===== config.mk =====
export PLATFORM = ihp-sg13g2
export DESIGN_NAME = pl_stage_reg
export DESIGN_NICKNAME = d
export VERILOG_FILES = /design/src/rtl/pl_stage_reg.sv
export SDC_FILE = /design/constraint.sdc
export NUM_CORES = 1
export LEC_CHECK = 0
export BUFFER_PORTS_ARGS = -buffer_cell sg13g2_buf_2
export CAP_MARGIN = 10
export CORE_MARGIN = 20
export CORE_UTILIZATION = 30
export CTS_CLUSTER_SIZE = 7
export DETAILED_ROUTE_END_ITERATION = 10
export GPL_ROUTABILITY_DRIVEN = 0
export GPL_TIMING_DRIVEN = 0
export PLACE_DENSITY_LB_ADDON = 0.3
export SLEW_MARGIN = 20
export SYNTH_ARGS = -nofsm -noshare
export SYNTH_HDL_FRONTEND = slang
export SYNTH_SLANG_ARGS = --single-unit

===== constraint.sdc =====
create_clock -name CLK -period 1.8 [get_ports CLK]
set_clock_uncertainty 0.05 [all_clocks]
set_input_delay 0.09 -clock CLK [delete_from_list [all_inputs] [get_ports CLK]]
set_output_delay 0.09 -clock CLK [all_outputs]
set_load 0.01 [all_outputs]

===== src/rtl/pl_stage_reg.sv =====
// Pipeline stage register: control + data through a valid/ready handshake,
// optional two-entry skid buffer, flush that squashes control only, squash counter.
module pl_stage_reg #(
    parameter int                CTRL_W   = 16,
    parameter int                DATA_W   = 128,
    parameter logic [CTRL_W-1:0] CTRL_RST = '0,
    parameter bit                SKID     = 1'b1,
    parameter int                CNT_W    = 8
) (
    input  logic              CLK,
    input  logic              RST,
    input  logic              in_valid,
    output logic              in_ready,
    input  logic [CTRL_W-1:0] in_ctrl,
    input  logic [DATA_W-1:0] in_data,
    output logic              out_valid,
    input  logic              out_ready,
    output logic [CTRL_W-1:0] out_ctrl,
    output logic [DATA_W-1:0] out_data,
    input  logic              flush,
    output logic [1:0]        occupancy,
    output logic [CNT_W-1:0]  squash_cnt
);

    typedef enum logic [1:0] {EMPTY = 2'd0, ONE = 2'd1, TWO = 2'd2} state_t;

    state_t            st, nxt;
    logic [CTRL_W-1:0] h_ctrl, s_ctrl;
    logic [DATA_W-1:0] h_data, s_data;
    logic [CNT_W-1:0]  cnt;
    logic              h_vld, s_vld, accept, release_h;
    logic              ld_h_in, ld_h_s, ld_s;
    logic [1:0]        killed;
    logic [CNT_W:0]    cnt_sum;

    assign h_vld = (st != EMPTY);
    assign s_vld = (st == TWO);

    // SKID=1 keeps out_ready off the in_ready path; SKID=0 lets a stalled-free
    // consumer pull a new entry into H in the same cycle it drains the old one.
    generate
        if (SKID) begin : g_skid
            assign in_ready = !s_vld && !flush && !RST;
        end else begin : g_noskid
            assign in_ready = (!h_vld || out_ready) && !flush && !RST;
        end
    endgenerate

    assign out_valid  = h_vld && !flush;
    assign out_ctrl   = h_ctrl;
    assign out_data   = h_data;
    assign occupancy  = st;
    assign squash_cnt = cnt;

    assign accept    = in_valid && in_ready;
    assign release_h = out_valid && out_ready;

    always_comb begin
        nxt     = st;
        ld_h_in = 1'b0;
        ld_h_s  = 1'b0;
        ld_s    = 1'b0;
        if (flush) begin
            nxt = EMPTY;
        end else begin
            case (st)
                EMPTY: if (accept) begin
                    nxt     = ONE;
                    ld_h_in = 1'b1;
                end
                ONE: begin
                    if (accept && release_h) begin
                        ld_h_in = 1'b1;
                    end else if (accept && SKID) begin
                        nxt  = TWO;
                        ld_s = 1'b1;
                    end else if (release_h) begin
                        nxt = EMPTY;
                    end
                end
                TWO: if (release_h) begin
                    nxt    = ONE;
                    ld_h_s = 1'b1;
                end
                default: nxt = EMPTY;
            endcase
        end
    end

    always_ff @(posedge CLK) begin
        if (RST) st <= EMPTY;
        else     st <= nxt;
    end

    // Saturating add; CNT_W+1 bits always hold max + 2 without wrapping.
    assign killed  = {1'b0, h_vld} + {1'b0, s_vld};
    assign cnt_sum = {1'b0, cnt} + (CNT_W+1)'(killed);

    always_ff @(posedge CLK) begin
        if (RST) begin
            h_ctrl <= CTRL_RST;
            s_ctrl <= CTRL_RST;
            h_data <= '0;
            s_data <= '0;
            cnt    <= '0;
        end else if (flush) begin
            h_ctrl <= CTRL_RST;
            s_ctrl <= CTRL_RST;
            if (cnt_sum > {1'b0, {CNT_W{1'b1}}}) cnt <= {CNT_W{1'b1}};
            else                                 cnt <= cnt_sum[CNT_W-1:0];
        end else begin
            if (ld_h_in) begin
                h_ctrl <= in_ctrl;
                h_data <= in_data;
            end else if (ld_h_s) begin
                h_ctrl <= s_ctrl;
                h_data <= s_data;
            end
            if (ld_s) begin
                s_ctrl <= in_ctrl;
                s_data <= in_data;
            end
        end
    end

endmodule


# ---- Word level (Yosys, flattened, before mapping)
# Index checks and enable logic that the tools add are counted.
dict set report totals {
  register_bits 298
  output_inout_bits 156
  elab_cells 53
}
dict set report op_classes {
  add_sub_neg 2
  order_cmp 1
  eq_ne 6
  muxes 21
  n_bitwise 1
  n_reduce_logical 16
}
# cell count
set ops {}
lappend ops {{2-to-1 mux 128 bit} 2}
lappend ops {{2-to-1 mux 16 bit} 2}
lappend ops {{2-to-1 mux 2 bit} 5}
lappend ops {{adder 8 x 2 -> 9 bit} 1}
lappend ops {{greater-than comparator 9 x 8 -> 1 bit (second input constant)} 1}
lappend ops {{2-to-1 mux 1 bit} 9}
lappend ops {{2-to-1 mux 8 bit} 1}
lappend ops {{logical AND 1 bit} 6}
lappend ops {{one-hot mux 2 bit (3 select lines)} 1}
lappend ops {{!= test 2 bit (second input constant)} 2}
lappend ops {{AND reduction 2 bit} 2}
lappend ops {{AND reduction 4 bit} 1}
lappend ops {{nonzero test 2 bit} 2}
lappend ops {{zero test 1 bit} 3}
lappend ops {{!= test 3 bit (second input constant)} 1}
lappend ops {{adder 1 x 1 -> 2 bit} 1}
lappend ops {{equality test 2 x 1 -> 1 bit (second input constant)} 1}
lappend ops {{equality test 2 bit (second input constant)} 1}
lappend ops {{zero test 2 bit} 1}
lappend ops {{!= test 2 x 1 -> 1 bit (second input constant)} 1}
lappend ops {{one-hot mux 1 bit (2 select lines)} 1}
lappend ops {{OR reduction 2 bit} 1}
lappend ops {{inverter 1 bit} 1}

# ---- Depth between registers and ports, before layout
# Gate-level depths: netlist of run 1.
dict set report depth {
  ltp_word 11
  mapped_depth 9
}

# ---- Worst setup path before layout of run 1
# No wires, ideal clock.
dict set report synth_timing {
  kind {register -> register}
  startpoint {reg st[0], in the netlist occupancy[0]}
  endpoint {reg cnt[6], in the netlist squash_cnt[6]}
  setup_time_ps 138
  arrival_time_ps 1034
  path_slack_ps 578
  path_stages_with_launch 8
  path_buffers 3
  synth_period_minus_slack_ps 1222
  cell_sequence {dfrbpq_1 -> buf_16 -> mux2_2 -> buf_8 -> and4_1 -> buf_8 -> nand4_1 -> a221oi_1}
}
dict set report synth_between {
  elab_chain_cells 5
  word_cells_on_any_way 6
  classes_between {2 x add/sub; 1 x order compare; 1 x eq/ne; 1 x mux; 1 x reduce/logical}
}
# item line_no
set synth_rtl {}
lappend synth_rtl {{start, declared} 27} ;# state_t st, nxt;
lappend synth_rtl {{start signal, assigned} 92} ;# else st <= nxt;
lappend synth_rtl {{equality test 2 bit / nonzero test 2 bit (equally long branches)} {37, 36}}
lappend synth_rtl {{adder 1 x 1 -> 2 bit (*)} 96} ;# assign killed = {1'b0, h_vld} + {1'b0, s_vld};
lappend synth_rtl {{adder 8 x 2 -> 9 bit (*)} 97} ;# assign cnt_sum = {1'b0, cnt} + (CNT_W+1)'(killed);
lappend synth_rtl {{greater-than comparator 9 x 8 -> 1 bit} 109} ;# if (cnt_sum > {1'b0, {CNT_W{1'b1}}}) cnt <= {CNT_W{1'b1}};
lappend synth_rtl {{2-to-1 mux 8 bit (*)} 109}
lappend synth_rtl {{end signal, assigned} 109}
lappend synth_rtl {{end signal, assigned} 110} ;# else cnt <= cnt_sum[CNT_W-1:0];
lappend synth_rtl {{end, declared} 30} ;# logic [CNT_W-1:0] cnt;
# Mark *: on every way between the ends. The rest lies on a longest branch, timed or not.
# A chain may end at the register's enable or synchronous reset.

# ---- Worst setup path after layout of run 1
dict set report layout_timing {
  startpoint {in in_valid}
  endpoint {reg s_data[112]}
}
dict set report layout_between {
  elab_chain_cells 6
  word_cells_on_any_way 7
  classes_between {4 x mux; 3 x reduce/logical}
}
# item line_no
set layout_rtl {}
lappend layout_rtl {{start, declared} 12} ;# input logic in_valid,
lappend layout_rtl {{logical AND 1 bit (*)} 55} ;# assign accept = in_valid && in_ready;
lappend layout_rtl {{2-to-1 mux 1 bit / logical AND 1 bit (equally long branches)} {74, 72}}
lappend layout_rtl {{2-to-1 mux 1 bit (*)} 72} ;# if (accept && release_h) begin
lappend layout_rtl {{2-to-1 mux 1 bit (*)} 66} ;# case (st)
lappend layout_rtl {{2-to-1 mux 1 bit (*)} 63} ;# if (flush) begin
lappend layout_rtl {{AND reduction 2 bit (no source line) (*)} --}
lappend layout_rtl {{end signal, assigned} 121} ;# s_data <= in_data;
lappend layout_rtl {{end, declared} 29} ;# logic [DATA_W-1:0] h_data, s_data;
# Marks and branches as above.

==> run summary, run 1 <==
The normalized max-slew margin came out at 87.83%. Across the VDD grid, the largest voltage drop is 24410 uV. Summing every instance area after synthesis gives 0.02518 sq mm. The number of library cell types mapped by synthesis came out at 29. The flow inserted 0 tap cells. For this run, the total global-route usage over all layers was measured as 8.347%. The CTS tree is done.

In this run the tool buffered the top-level ports with 302 buffer cells. The number of antenna violations at the first check in global routing is 0. The post-synthesis cell count is 1504. The post-detailed-route wirelength per cell came out at 28.97 microns. The max-slew violation count came out at 0. The fraction of the core area covered by cells at the end of the flow is 44.03%.

The endpoint type of the worst setup path is a flop. The remaining number of nets flagged by the antenna check after routing came out at 0. The final-report hold violation count came out at 0. The number of detailed-routing iterations run before antenna repair is 4. The tightest min-delay check is of the in -> reg type. The initialized floorplan defines 75 standard-cell rows.

The share of layout cells above drive strength 1 is 19.90%. In the routed design, unresolved DRC markers number 0. The most used routing layer in global routing is Metal2. The count of antenna diodes in the layout came out at 0. Global routing finished with a remaining overflow of 0. Leaving out fill and tap cells, the most frequent cell in the layout is sg13g2_nand2_1. The count of clock tree sinks came out at 298. Entering global routing, the biggest net connects 9 pins. The register bit count reported by yosys came out at 298. The maximum clock frequency is 583.4 MHz. Setup violations remaining at the end of the flow were counted as 0. The width of the chip is 329.7 microns. The detailed-placement wirelength estimate came out at 57110 microns.

Excluding fillers, the count of instances in the completed layout stands at 2437. For the pin with the worst max-slew slack, the measured transition is 305.2 ps. The clock-pin slew reported for the worst setup and hold paths after clock tree synthesis came out at 20 ps. Setup repair after global routing left no endpoint under its margin. The worst hold slack across all endpoints came out at 65.16 ps. The final total power came out at 17.07 mW. The highest fanout seen on the critical path is 8.

The type of the worst setup path is in -> reg. The floorplan step defined a die boundary enclosing 0.1087 sq mm. The total power divided by cell area is 472.6 mW/mm^2. The vias after detailed routing is 12930.

The cell area after layout is 0.03613 sq mm. The region available for standard cell placement spans 0.08206 sq mm. The Metal2 usage in global routing is 20.85%. For this design the static power due to leakage is 3099 nW. Max-cap violations in this run came to 0. Compared with the post-synthesis result, the final layout area differs by 43.48%.

The layout filler cell count came out at 4999. Among cell families on the critical path, the largest total delay comes from buffers and inverters. The final-stage net count came out at 2582. The first global-routing pass estimated 103300 microns of wire.

Together, buffers and inverters on the worst path number 8. In this run the count of I/O pins placed on the die edge is 305. The number of placed cells counting well taps is 2231. For this configuration, the core starts out at a cell density of 30.68%. In the layout the commonest cells are 439 x sg13g2_nand2_1, 437 x sg13g2_a21oi_1, 373 x sg13g2_buf_2, 298 x sg13g2_dfrbpq_1, 298 x sg13g2_tiehi. The run finished with clean final reports. The endpoint required time on the critical path is 1890 ps.

The slowest stage of the critical path belongs to the cell sg13g2_dlygate4sd3_1. The number of max-fanout violations in the final report is 0. The H-tree was split into 3 levels. The minimum clock period after layout came out at 1714 ps. From bottom edge to top edge, the die measures 329.7 microns. The element type at the critical path start is a primary input. The detailed router finished its first iteration with 428 violations. In this design, the stage delay of the slowest critical-path cell is 390 ps. Among the stages of the critical path, the cell type that occurs most often is sg13g2_buf_2. Buffers inserted during clock tree synthesis total 52. The signal arrival time at the worst endpoint is 1810 ps.

The worst-case register-to-register setup slack is 130 ps. The global-route track usage on Metal3 is 13.25%. The dominant synthesized flop cell is sg13g2_dfrbpq_1. The critical path goes through dlygate4sd3_1 > buf_2 > nor2b_2 > nand3_1 > buf_2 > buf_4 > buf_8 > buf_2 > buf_4 > buf_1 > nand2_1 > a21oi_1. The vias per cell is 5.306. The clock insertion delay at the later pin of the skew report is 280 ps.

The routed wire length is 70600 microns. The via count of the first global-routing pass came out at 13650. The cell area after placement is 0.03100 sq mm. In the finished design, the share of the clock period the worst path needs comes to 95.23%. For this run, the number of Yosys warnings is 1. The buffer levels on the longest clock path came out at 3. The CTS root buffer is sg13g2_buf_16. The post-synthesis area per instance came out at 16.74 sq um. The fraction of the yosys area taken by sequential cells came out at 57.98%.

The post-CTS setup buffer count is 0. The global routing Metal4 resource utilization is 0.04314%.
flip-flops by register name (all words and copies together), names as in the netlist:
name	flops
s_ctrl	16
squash_cnt	8
out_ctrl	16
out_data	128
occupancy	2
s_data	128
Yosys cell counts, drive strengths merged, types with 2 or more instances:
master	count	area [sq um]
o21ai	149	1352
or2	2	19.96
nand2b	2	18.14
buf	135	1598
a21oi	437	3964
nor2	7	54.43
and2	4	36.29
dfrbpq	298	14600
nor3	4	36.29
mux2	3	58.06
nor2b	6	61.69
nand2	439	3186
nand3	6	54.43
and3	2	25.40
inv	2	10.89
and4	3	43.55
per-stage QoR:
stage | setup TNS, ps | worst slack, ps
floorplan | 0 | 578.0
global placement | 0 | 347.9
detailed placement | -74500 | -684.2
CTS | 0 | 2.349
global route | 0 | 0.4894
finish | 0 | 85.94
final cells by class:
| type | count | area [sq um] | share of cell area, % |
|---|---|---|---|
| Sequential cell | 298 | 14600 | 40.41 |
| Multi-Input combinational cell | 1068 | 8963 | 24.81 |
| Timing Repair Buffer | 578 | 6183 | 17.12 |
| Clock buffer | 58 | 2609 | 7.222 |
| Tie cell | 298 | 2163 | 5.987 |
| Buffer | 135 | 1598 | 4.425 |
| Inverter | 2 | 10.89 | 0.03013 |
worst paths after layout:
| path | from | depth (start not counted) | end |
|---|---|---|---|
| min reg2reg | out_data[54] | 2 | out_data[54] |
| max | in_valid | 12 | s_data[112] |
| min | out_ready | 5 | occupancy[0] |
| max reg2reg | occupancy[0] | 11 | s_data[112] |
report_power, final:
| part | total (mW) | internal [mW] | switching, mW |
|---|---|---|---|
| Sequential | 9.24 | 9.18 | 0.0565 |
| Combinational | 1.01 | 0.476 | 0.534 |
| Clock | 6.82 | 4.64 | 2.18 |
| Total | 17.1 | 14.3 | 2.77 |
worst min-delay path, cell delays in order:
cell	delay (ps)
sg13g2_buf_2	80
sg13g2_nand2_1	40
sg13g2_o21ai_1	50
sg13g2_nand2b_1	40
sg13g2_a21oi_1	50
cell families after synthesis:
logic type	share of synthesized area (%)
compound gates	21.17
xor+xnor	0.05765
flops	57.98
simple gates	14.14
buf+inv	6.392
mux	0.2306
other cells	0.02882
repair_timing:
action                     CTS  global route
hold endpoints to repair   291             0
setup endpoints to repair  159            88
resized for setup           16            16
hold buffers               148             0
per-layer routing:
| layer | vias to the layer above | wire [microns] |
|---|---|---|
| Metal5 | - | 0 |
| Metal4 | 0 | 1111 |
| Metal3 | 157 | 30900 |
| Metal2 | 5864 | 38590 |
| Metal1 | 6909 | - |
Note: power is estimated with default switching activity, not from simulation.
==> run 2, diff against run 1 <==
CORE_ASPECT_RATIO = 2   (was default)
CORE_MARGIN = default   (was 20)
==> run 2 against run 1 <==
  * First-iteration DRC count increased by 57%
  * Die area decreased by 1.9%
  * Cell count about the same
  * Non-clock buffer count decreased by 1
  * Critical path depth decreased by 1
  * Combinational power about the same
  * Worst hold slack got worse by 18 ps
==> run summary, run 2 (same netlist as run 1, synthesis figures left out) <==
The worst setup path is of the in -> reg kind. The buffer levels on the longest clock path came to 3 (unchanged). The vias per cell is 5.493 (+3.5%). The maximum clock frequency came out at 587.4 MHz (+0.68%). The cell sitting at the root of the clock tree is a sg13g2_buf_16. The normalized max-slew margin was 86.48% (-1.3 points). The post-route DRC violation count is 0 (unchanged).

The largest individual stage delay along the critical path comes from the cell sg13g2_dlygate4sd3_1. The number of buffers added by the clock tree synthesis step was 52 (unchanged). The number of failing setup endpoints in the final timing report is 0 (unchanged). The post-CTS setup buffer count is 0 (unchanged). The Metal3 routed wirelength is 29100 microns (-5.8%). The width of the chip came out at 239.9 microns (-27%). The number of primary I/O pins is 305 (unchanged). The share of layout cells above drive strength 1 is 20.24% (+0.34 points). The global-route congestion overflow total came out at 0 (unchanged).

The post-detailed-route wirelength per cell is 30.13 microns (+4.0%). The core footprint is 0.08348 sq mm (+1.7%). The flow ran to the end, and the final reports show no timing, DRC or antenna violations. The global-route wire length before repair is 106500 microns (+3.1%). The minimum clock period after layout came out at 1703 ps (-11.51 ps). The final-report hold violation count is 0 (unchanged).

The detailed-placement wirelength estimate came out at 59860 microns (+4.8%). STA classifies the critical path startpoint as a primary input. The clock-pin slew reported for the worst setup and hold paths after clock tree synthesis is 20 ps (about the same). The iteration-0 DRC count of the detailed router came out at 673 (+57%). The number of detailed-routing iterations run before antenna repair was 4 (unchanged). The signal arrival time at the worst endpoint came out at 1800 ps (about the same). The height of the die came out at 444.7 microns (+35%). The routed length on Metal2 came out at 42370 microns (+9.8%). The least setup slack across all paths after layout is 97.45 ps (+11.51 ps).

The clock insertion delay at the later pin of the skew report was 280 ps (about the same). The count of antenna diodes in the layout was 0 (unchanged). The pin count of the biggest net entering global routing came out at 11 (+2). The remaining number of nets flagged by the antenna check after routing was 0 (unchanged). The total power divided by cell area is 474.1 mW/mm^2 (+0.32%). The number of maximum-capacitance violations came out at 0 (unchanged). The overall global routing resource usage came out at 8.988% (+0.64 points). The number of buffers added on ports came out at 302 (unchanged). The count of clock tree sinks is 298 (unchanged).

The initial core utilization came out at 30.16% (-0.52 points). The number of antenna violations at the first check in global routing came out at 0 (unchanged). Setup repair after global routing left no endpoint under its margin. The tap cell count was 0 (unchanged). The routed wire length came out at 73400 microns (+4.0%).

The routed wire length on Metal4 came out at 1920 microns (+73%). The number of max-fanout violations in the final report came out at 0 (unchanged). The die area came out at 0.1067 sq mm (-1.9%).

The transition at the pin with the smallest max-transition slack is 339.0 ps (+33.77 ps). The final-stage net count is 2581 (-0.039%). The highest fanout seen on the critical path came out at 8 (unchanged).

By instance count, the cell type seen most on the critical path is sg13g2_buf_2. The post-route setup TNS is 0 ps (unchanged). The setup slack at placement is -863.4 ps (-179.1 ps).

The reported leakage power came out at 3191 nW (+3.0%). The portion of the clock cycle consumed by the worst path in the final layout is 94.59% (-0.64 points). The max-slew violation count is 0 (unchanged). The critical path goes through dlygate4sd3_1 > buf_2 > nor2b_2 > and3_1 > buf_4 > buf_8 > buf_2 > buf_2 > buf_1 > a21oi_1 > a21oi_1. The worst hold slack across all endpoints is 47.49 ps (-17.67 ps).

Leaving out fill and tap cells, the most frequent cell in the layout is sg13g2_nand2_1. The total number of H-tree levels is 3 (unchanged). The top cell types in the final layout, fill and taps aside, are 439 x sg13g2_nand2_1, 437 x sg13g2_a21oi_1, 382 x sg13g2_buf_2, 298 x sg13g2_dfrbpq_1, 298 x sg13g2_tiehi. The synthesis-to-finish area growth is 43.49% (about the same). STA classifies the critical path endpoint as a flop. The via count of the first global-routing pass is 13490 (-1.2%). The vias after detailed routing came to 13380 (+3.5%). The CTS tree is done. The number of rows in the core area came out at 108 (+44%).

The worst ir drop on vdd came to 10960 uV (-55%). In this run the worst hold path is classified as in -> reg. The maximum cell stage delay along the critical path is 360 ps (-30 ps). The endpoint required time on the critical path is 1900 ps (about the same).
run 2: changes by cell type in the layout (fill, tap and decap cells not counted), sizes merged:
| cell | change |
|---|---|
| dlygate4sd3 | -1 |
run 2: metal layers:
layer | GRT usage (%) | part of all wire (%)
Metal4 | 0.1635 | 2.6
Metal2 | 24.53 | 58
Metal3 | 12.56 | 40
Metal5 | 0 | 0
run 2: final cells by class:
cell class / count / area, sq um
fill: 5093 / 47350
sequential: 298 / 14600
multi-input combinational: 1068 / 8963
timing repair buffer: 577 / 6185
clock buffer: 58 / 2609
tie: 298 / 2163
buffer: 135 / 1598
inverter: 2 / 10.89
run 2: worst max-delay path: cells and delay by family:
family                 cells  cell delay [ps]
buffers and inverters      7             1180
and+or+nand+nor            2              310
AOI/OAI and AO/OA          2              210
run 2: final timing paths:
| check | start | to | slack [ps] | cells past startpoint |
|---|---|---|---|---|
| max | in_valid | out_data[55] | 100 | 11 |
| min | RST | s_data[16] | 50 | 3 |
| max reg2reg | occupancy[0] | s_data[104] | 110 | 11 |
| min reg2reg | out_data[17] | out_data[17] | 230 | 2 |
run 2: timing repair:
action | CTS | global route
endpoints found under the setup margin | 174 | 96
endpoints found under the hold margin | 291 | 0
pin swaps | 0 | 0
resized for setup | 20 | 20
hold buffers | 147 | 0
run 2: through the flow:
step | cell area, sq um | power [mW] | std cells | utilization (%)
after global placement | 30070 | 10.06 | 2103 | 36.03
after detailed placement | 31000 | 10.13 | 2230 | 37.13
after CTS | 36060 | 17.21 | 2435 | 43.20
final | 36130 | 17.13 | 2436 | 43.28
after floorplan | 27330 | 9.662 | 1801 | -
after global routing | 36130 | 17.58 | 2436 | 43.28
run 2: power by group:
group          internal [mW]  switching, mW  total [mW]
Clock                   4.64           2.23        6.87
Sequential              9.18         0.0564        9.24
Combinational          0.476          0.546        1.02
Total                   14.3           2.83        17.1
==> run 3, diff against run 2 <==
ABC_AREA = 1   (was default)
RECOVER_POWER = 100   (was default)
==> run 3 against run 2 <==
  * Cell count grew 6.3%
  * Largest power group unchanged
  * Critical path depth increased by 3
  * Worst setup slack got worse by 5.3 ps
  * Worst hold slack gained 17 ps
  * Flip-flop and latch count stayed put
  * Routed wire length decreased by 0.90%
  * Global-route usage shrank 0.61 points
  * Highest routed layer unchanged
  * Final area increased by 6.2%
==> run summary, run 3 <==
The number of detailed-routing iterations run before antenna repair came out at 5 (+1). The total power divided by cell area is 443.2 mW/mm^2 (-6.5%). The number of synthesis warnings came out at 1 (unchanged). The normalized max-slew margin is 84.26% (-2.2 points). The post-route setup TNS was 0 ps (unchanged).

The number of failing setup endpoints in the final timing report came out at 0 (unchanged). In the layout the commonest cells are 298 x sg13g2_tiehi, 296 x sg13g2_dfrbpq_1, 288 x sg13g2_buf_1, 264 x sg13g2_nor2_1, 253 x sg13g2_nor2b_1. The post-route DRC violation count came to 0 (unchanged). The vias after detailed routing is 13490 (+0.80%). The most frequent standard cell in the layout excluding fill and tap cells is sg13g2_tiehi. The iteration-0 DRC count of the detailed router came out at 566 (-16%). The core footprint came out at 0.09023 sq mm (+8.1%). The initial core utilization is 30.33% (+0.17 points). The synthesis-to-finish area growth came out at 40.17%.

The number of buffers added by the clock tree synthesis step came out at 52 (unchanged). The run finished with clean final reports. The count of clock tree sinks is 298 (unchanged). The most frequently used cell type in the post-synthesis netlist is sg13g2_dfrbpq_1. The total number of H-tree levels is 3 (unchanged).

The detailed-placement wirelength estimate came out at 59340 microns (-0.87%). The multi-input gate area in the final layout was 0.01045 sq mm (+17%). The worst ir drop on vdd is 5810 uV (-47%).

The reported leakage power is 3479 nW (+9.0%). The transition at the pin with the smallest max-transition slack came to 394.6 ps (+55.62 ps). The fraction of the core area covered by cells at the end of the flow came out at 42.51% (-0.77 points). In the post-synthesis netlist, the biggest area contributors are sg13g2_dfrbpq_1 53%, sg13g2_nor2b_1 8.4%, sg13g2_nor2_1 7.0%.

The remaining number of nets flagged by the antenna check after routing is 0 (unchanged). The global-route congestion overflow total was 0 (unchanged). The global-route wire length before repair is 107900 microns (+1.3%). Clock tree synthesis selected as its root buffer the cell sg13g2_buf_16.

The highest fanout seen on the critical path is 8 (unchanged). The post-detailed-route wirelength per cell came out at 28.08 microns (-6.8%). STA classifies the critical path startpoint as a flop. The worst hold slack across all endpoints came to 64.16 ps (+16.67 ps).

The number of primary I/O pins came out at 305 (unchanged). The area occupied by registers came out at 0.01460 sq mm (about the same). The pin count of the biggest net entering global routing came out at 9 (-2).

The buffer levels on the longest clock path came to 3 (unchanged). The register bit count reported by yosys came out at 298 (unchanged). The max-slew violation count came out at 0 (unchanged). The largest total area in the synthesized netlist belongs to sg13g2_dfrbpq_1. The cell area after placement is 0.03319 sq mm (+7.1%). The number of antenna violations at the first check in global routing was 0 (unchanged). The routed wire length is 72740 microns (-0.90%). The number of rows in the core area came out at 112 (+3.7%). The endpoint required time on the critical path is 1900 ps (about the same). The tap cell count is 0 (unchanged). The final-report hold violation count is 0 (unchanged). The post-synthesis cell count is 1649 (+9.6%). The overall global routing resource usage came out at 8.376% (-0.61 points). The share of layout cells above drive strength 1 is 16.76% (-3.5 points). The CTS tree is done. The width of the chip was 248.6 microns (+3.6%). The portion of the clock cycle consumed by the worst path in the final layout is 94.88% (+0.30 points). The type of the worst setup path is reg -> reg. The worst setup path is captured at a flop.

The share of the synthesized area in the top cell type came to 53.35% (-4.6 points). The number of max-fanout violations in the final report is 0 (unchanged). The height of the die came out at 462.1 microns (+3.9%).

The cell area after layout was 0.03836 sq mm (+6.2%). The via count of the first global-routing pass is 14060 (+4.2%). The vias per cell is 5.208 (-5.2%).

The number of library cell types mapped by synthesis came to 27 (-6.9%). The count of antenna diodes in the layout came out at 0 (unchanged). The netlist area before placement came to 0.02736 sq mm (+8.7%). In this run the worst hold path is classified as in -> reg. The clock-pin slew reported for the worst setup and hold paths after clock tree synthesis was 20 ps (about the same). The commonest cells after synthesis are 298 x sg13g2_dfrbpq_1, 264 x sg13g2_nor2_1, 254 x sg13g2_nor2b_1. The die area is 0.1149 sq mm (+7.7%). The signal arrival time at the worst endpoint came out at 1810 ps (about the same). The dominant synthesized flop cell is sg13g2_dfrbpq_1. The number of maximum-capacitance violations came out at 0 (unchanged). The layout filler cell count is 5631 (+11%). The clock insertion delay at the later pin of the skew report came out at 290 ps (about the same). The maximum clock frequency came out at 585.5 MHz (-0.31%). The fraction of the yosys area taken by sequential cells is 53.35% (-4.6 points). The number of buffers added on ports is 302 (unchanged). The post-synthesis area per instance came to 16.59 sq um (-0.87%). The minimum clock period after layout was 1708 ps (+5.338 ps).

The final-stage net count came out at 2735 (+6.0%).
-- run 3: path summary, 6_finish.rpt --
| path | startpoint | to | slack, ps | cells past startpoint |
|---|---|---|---|---|
| hold reg to reg | s_ctrl[8] | s_ctrl[8] | 240 | 2 |
| hold / removal | flush | squash_cnt[1] | 60 | 4 |
| setup reg to reg | occupancy[0] | out_data[75] | 90 | 14 |
| setup / recovery | occupancy[0] | out_data[75] | 90 | 14 |
-- run 3: layout make-up --
| cell class | count | area share, % |
|---|---|---|
| Sequential cell | 298 | 38.07 |
| Multi-Input combinational cell | 1189 | 27.23 |
| Timing Repair Buffer | 587 | 16.17 |
| Clock buffer | 58 | 6.802 |
| Tie cell | 298 | 5.638 |
| Buffer | 131 | 5.619 |
| Inverter | 29 | 0.4683 |
-- run 3: power by group --
part / switching [mW] / internal [mW] / total (mW)
clock: 2.23 / 4.64 / 6.87
combinational: 0.466 / 0.511 / 0.977
sequential: 0.0365 / 9.12 / 9.16
-- run 3: cell families after synthesis --
kind of cell | share of synthesized area, %
flops | 53.35
simple gates | 30.82
buf+inv | 8.480
xor+xnor | 0.2652
other cells | 0.02652
compound gates | 7.055
-- run 3: repair_timing --
action	in CTS	in global routing
gates resized for setup	60	24
setup endpoints to repair	235	176
setup buffers	5	6
hold buffers	146	0
endpoints found under the hold margin	220	0
pin swaps	2	4
-- run 3: critical path: stages (launching register included) --
cell,delay [ps]
sg13g2_dfrbpq_2,190
sg13g2_buf_8,80
sg13g2_nor2_2,40
sg13g2_nor3_2,140
sg13g2_nor2b_2,170
sg13g2_nor2b_2,50
sg13g2_buf_8,80
sg13g2_buf_8,100
sg13g2_buf_16,80
sg13g2_buf_8,120
sg13g2_buf_16,110
sg13g2_buf_2,130
sg13g2_nor2b_1,90
sg13g2_nor2b_1,60
sg13g2_a21oi_2,60
-- run 3: stage by stage --
stage,worst slack [ps],power (mW),std cells
3_5_place_dp,-1117,10.02,2376
3_3_place_gp,239.7,9.963,2248
5_1_grt,-109.1,17.46,2590
4_1_cts,1.269,17.12,2585
6_report,92.11,17.00,2590
2_1_floorplan,580.3,9.639,1946
-- run 3: layer usage --
layer	GRT usage, %	vias up	wire [microns]
Metal1	-	7212	-
Metal2	22.61	6076	42720
Metal3	11.80	201	28670
Metal4	0.1260	0	1348
Metal5	0	-	0
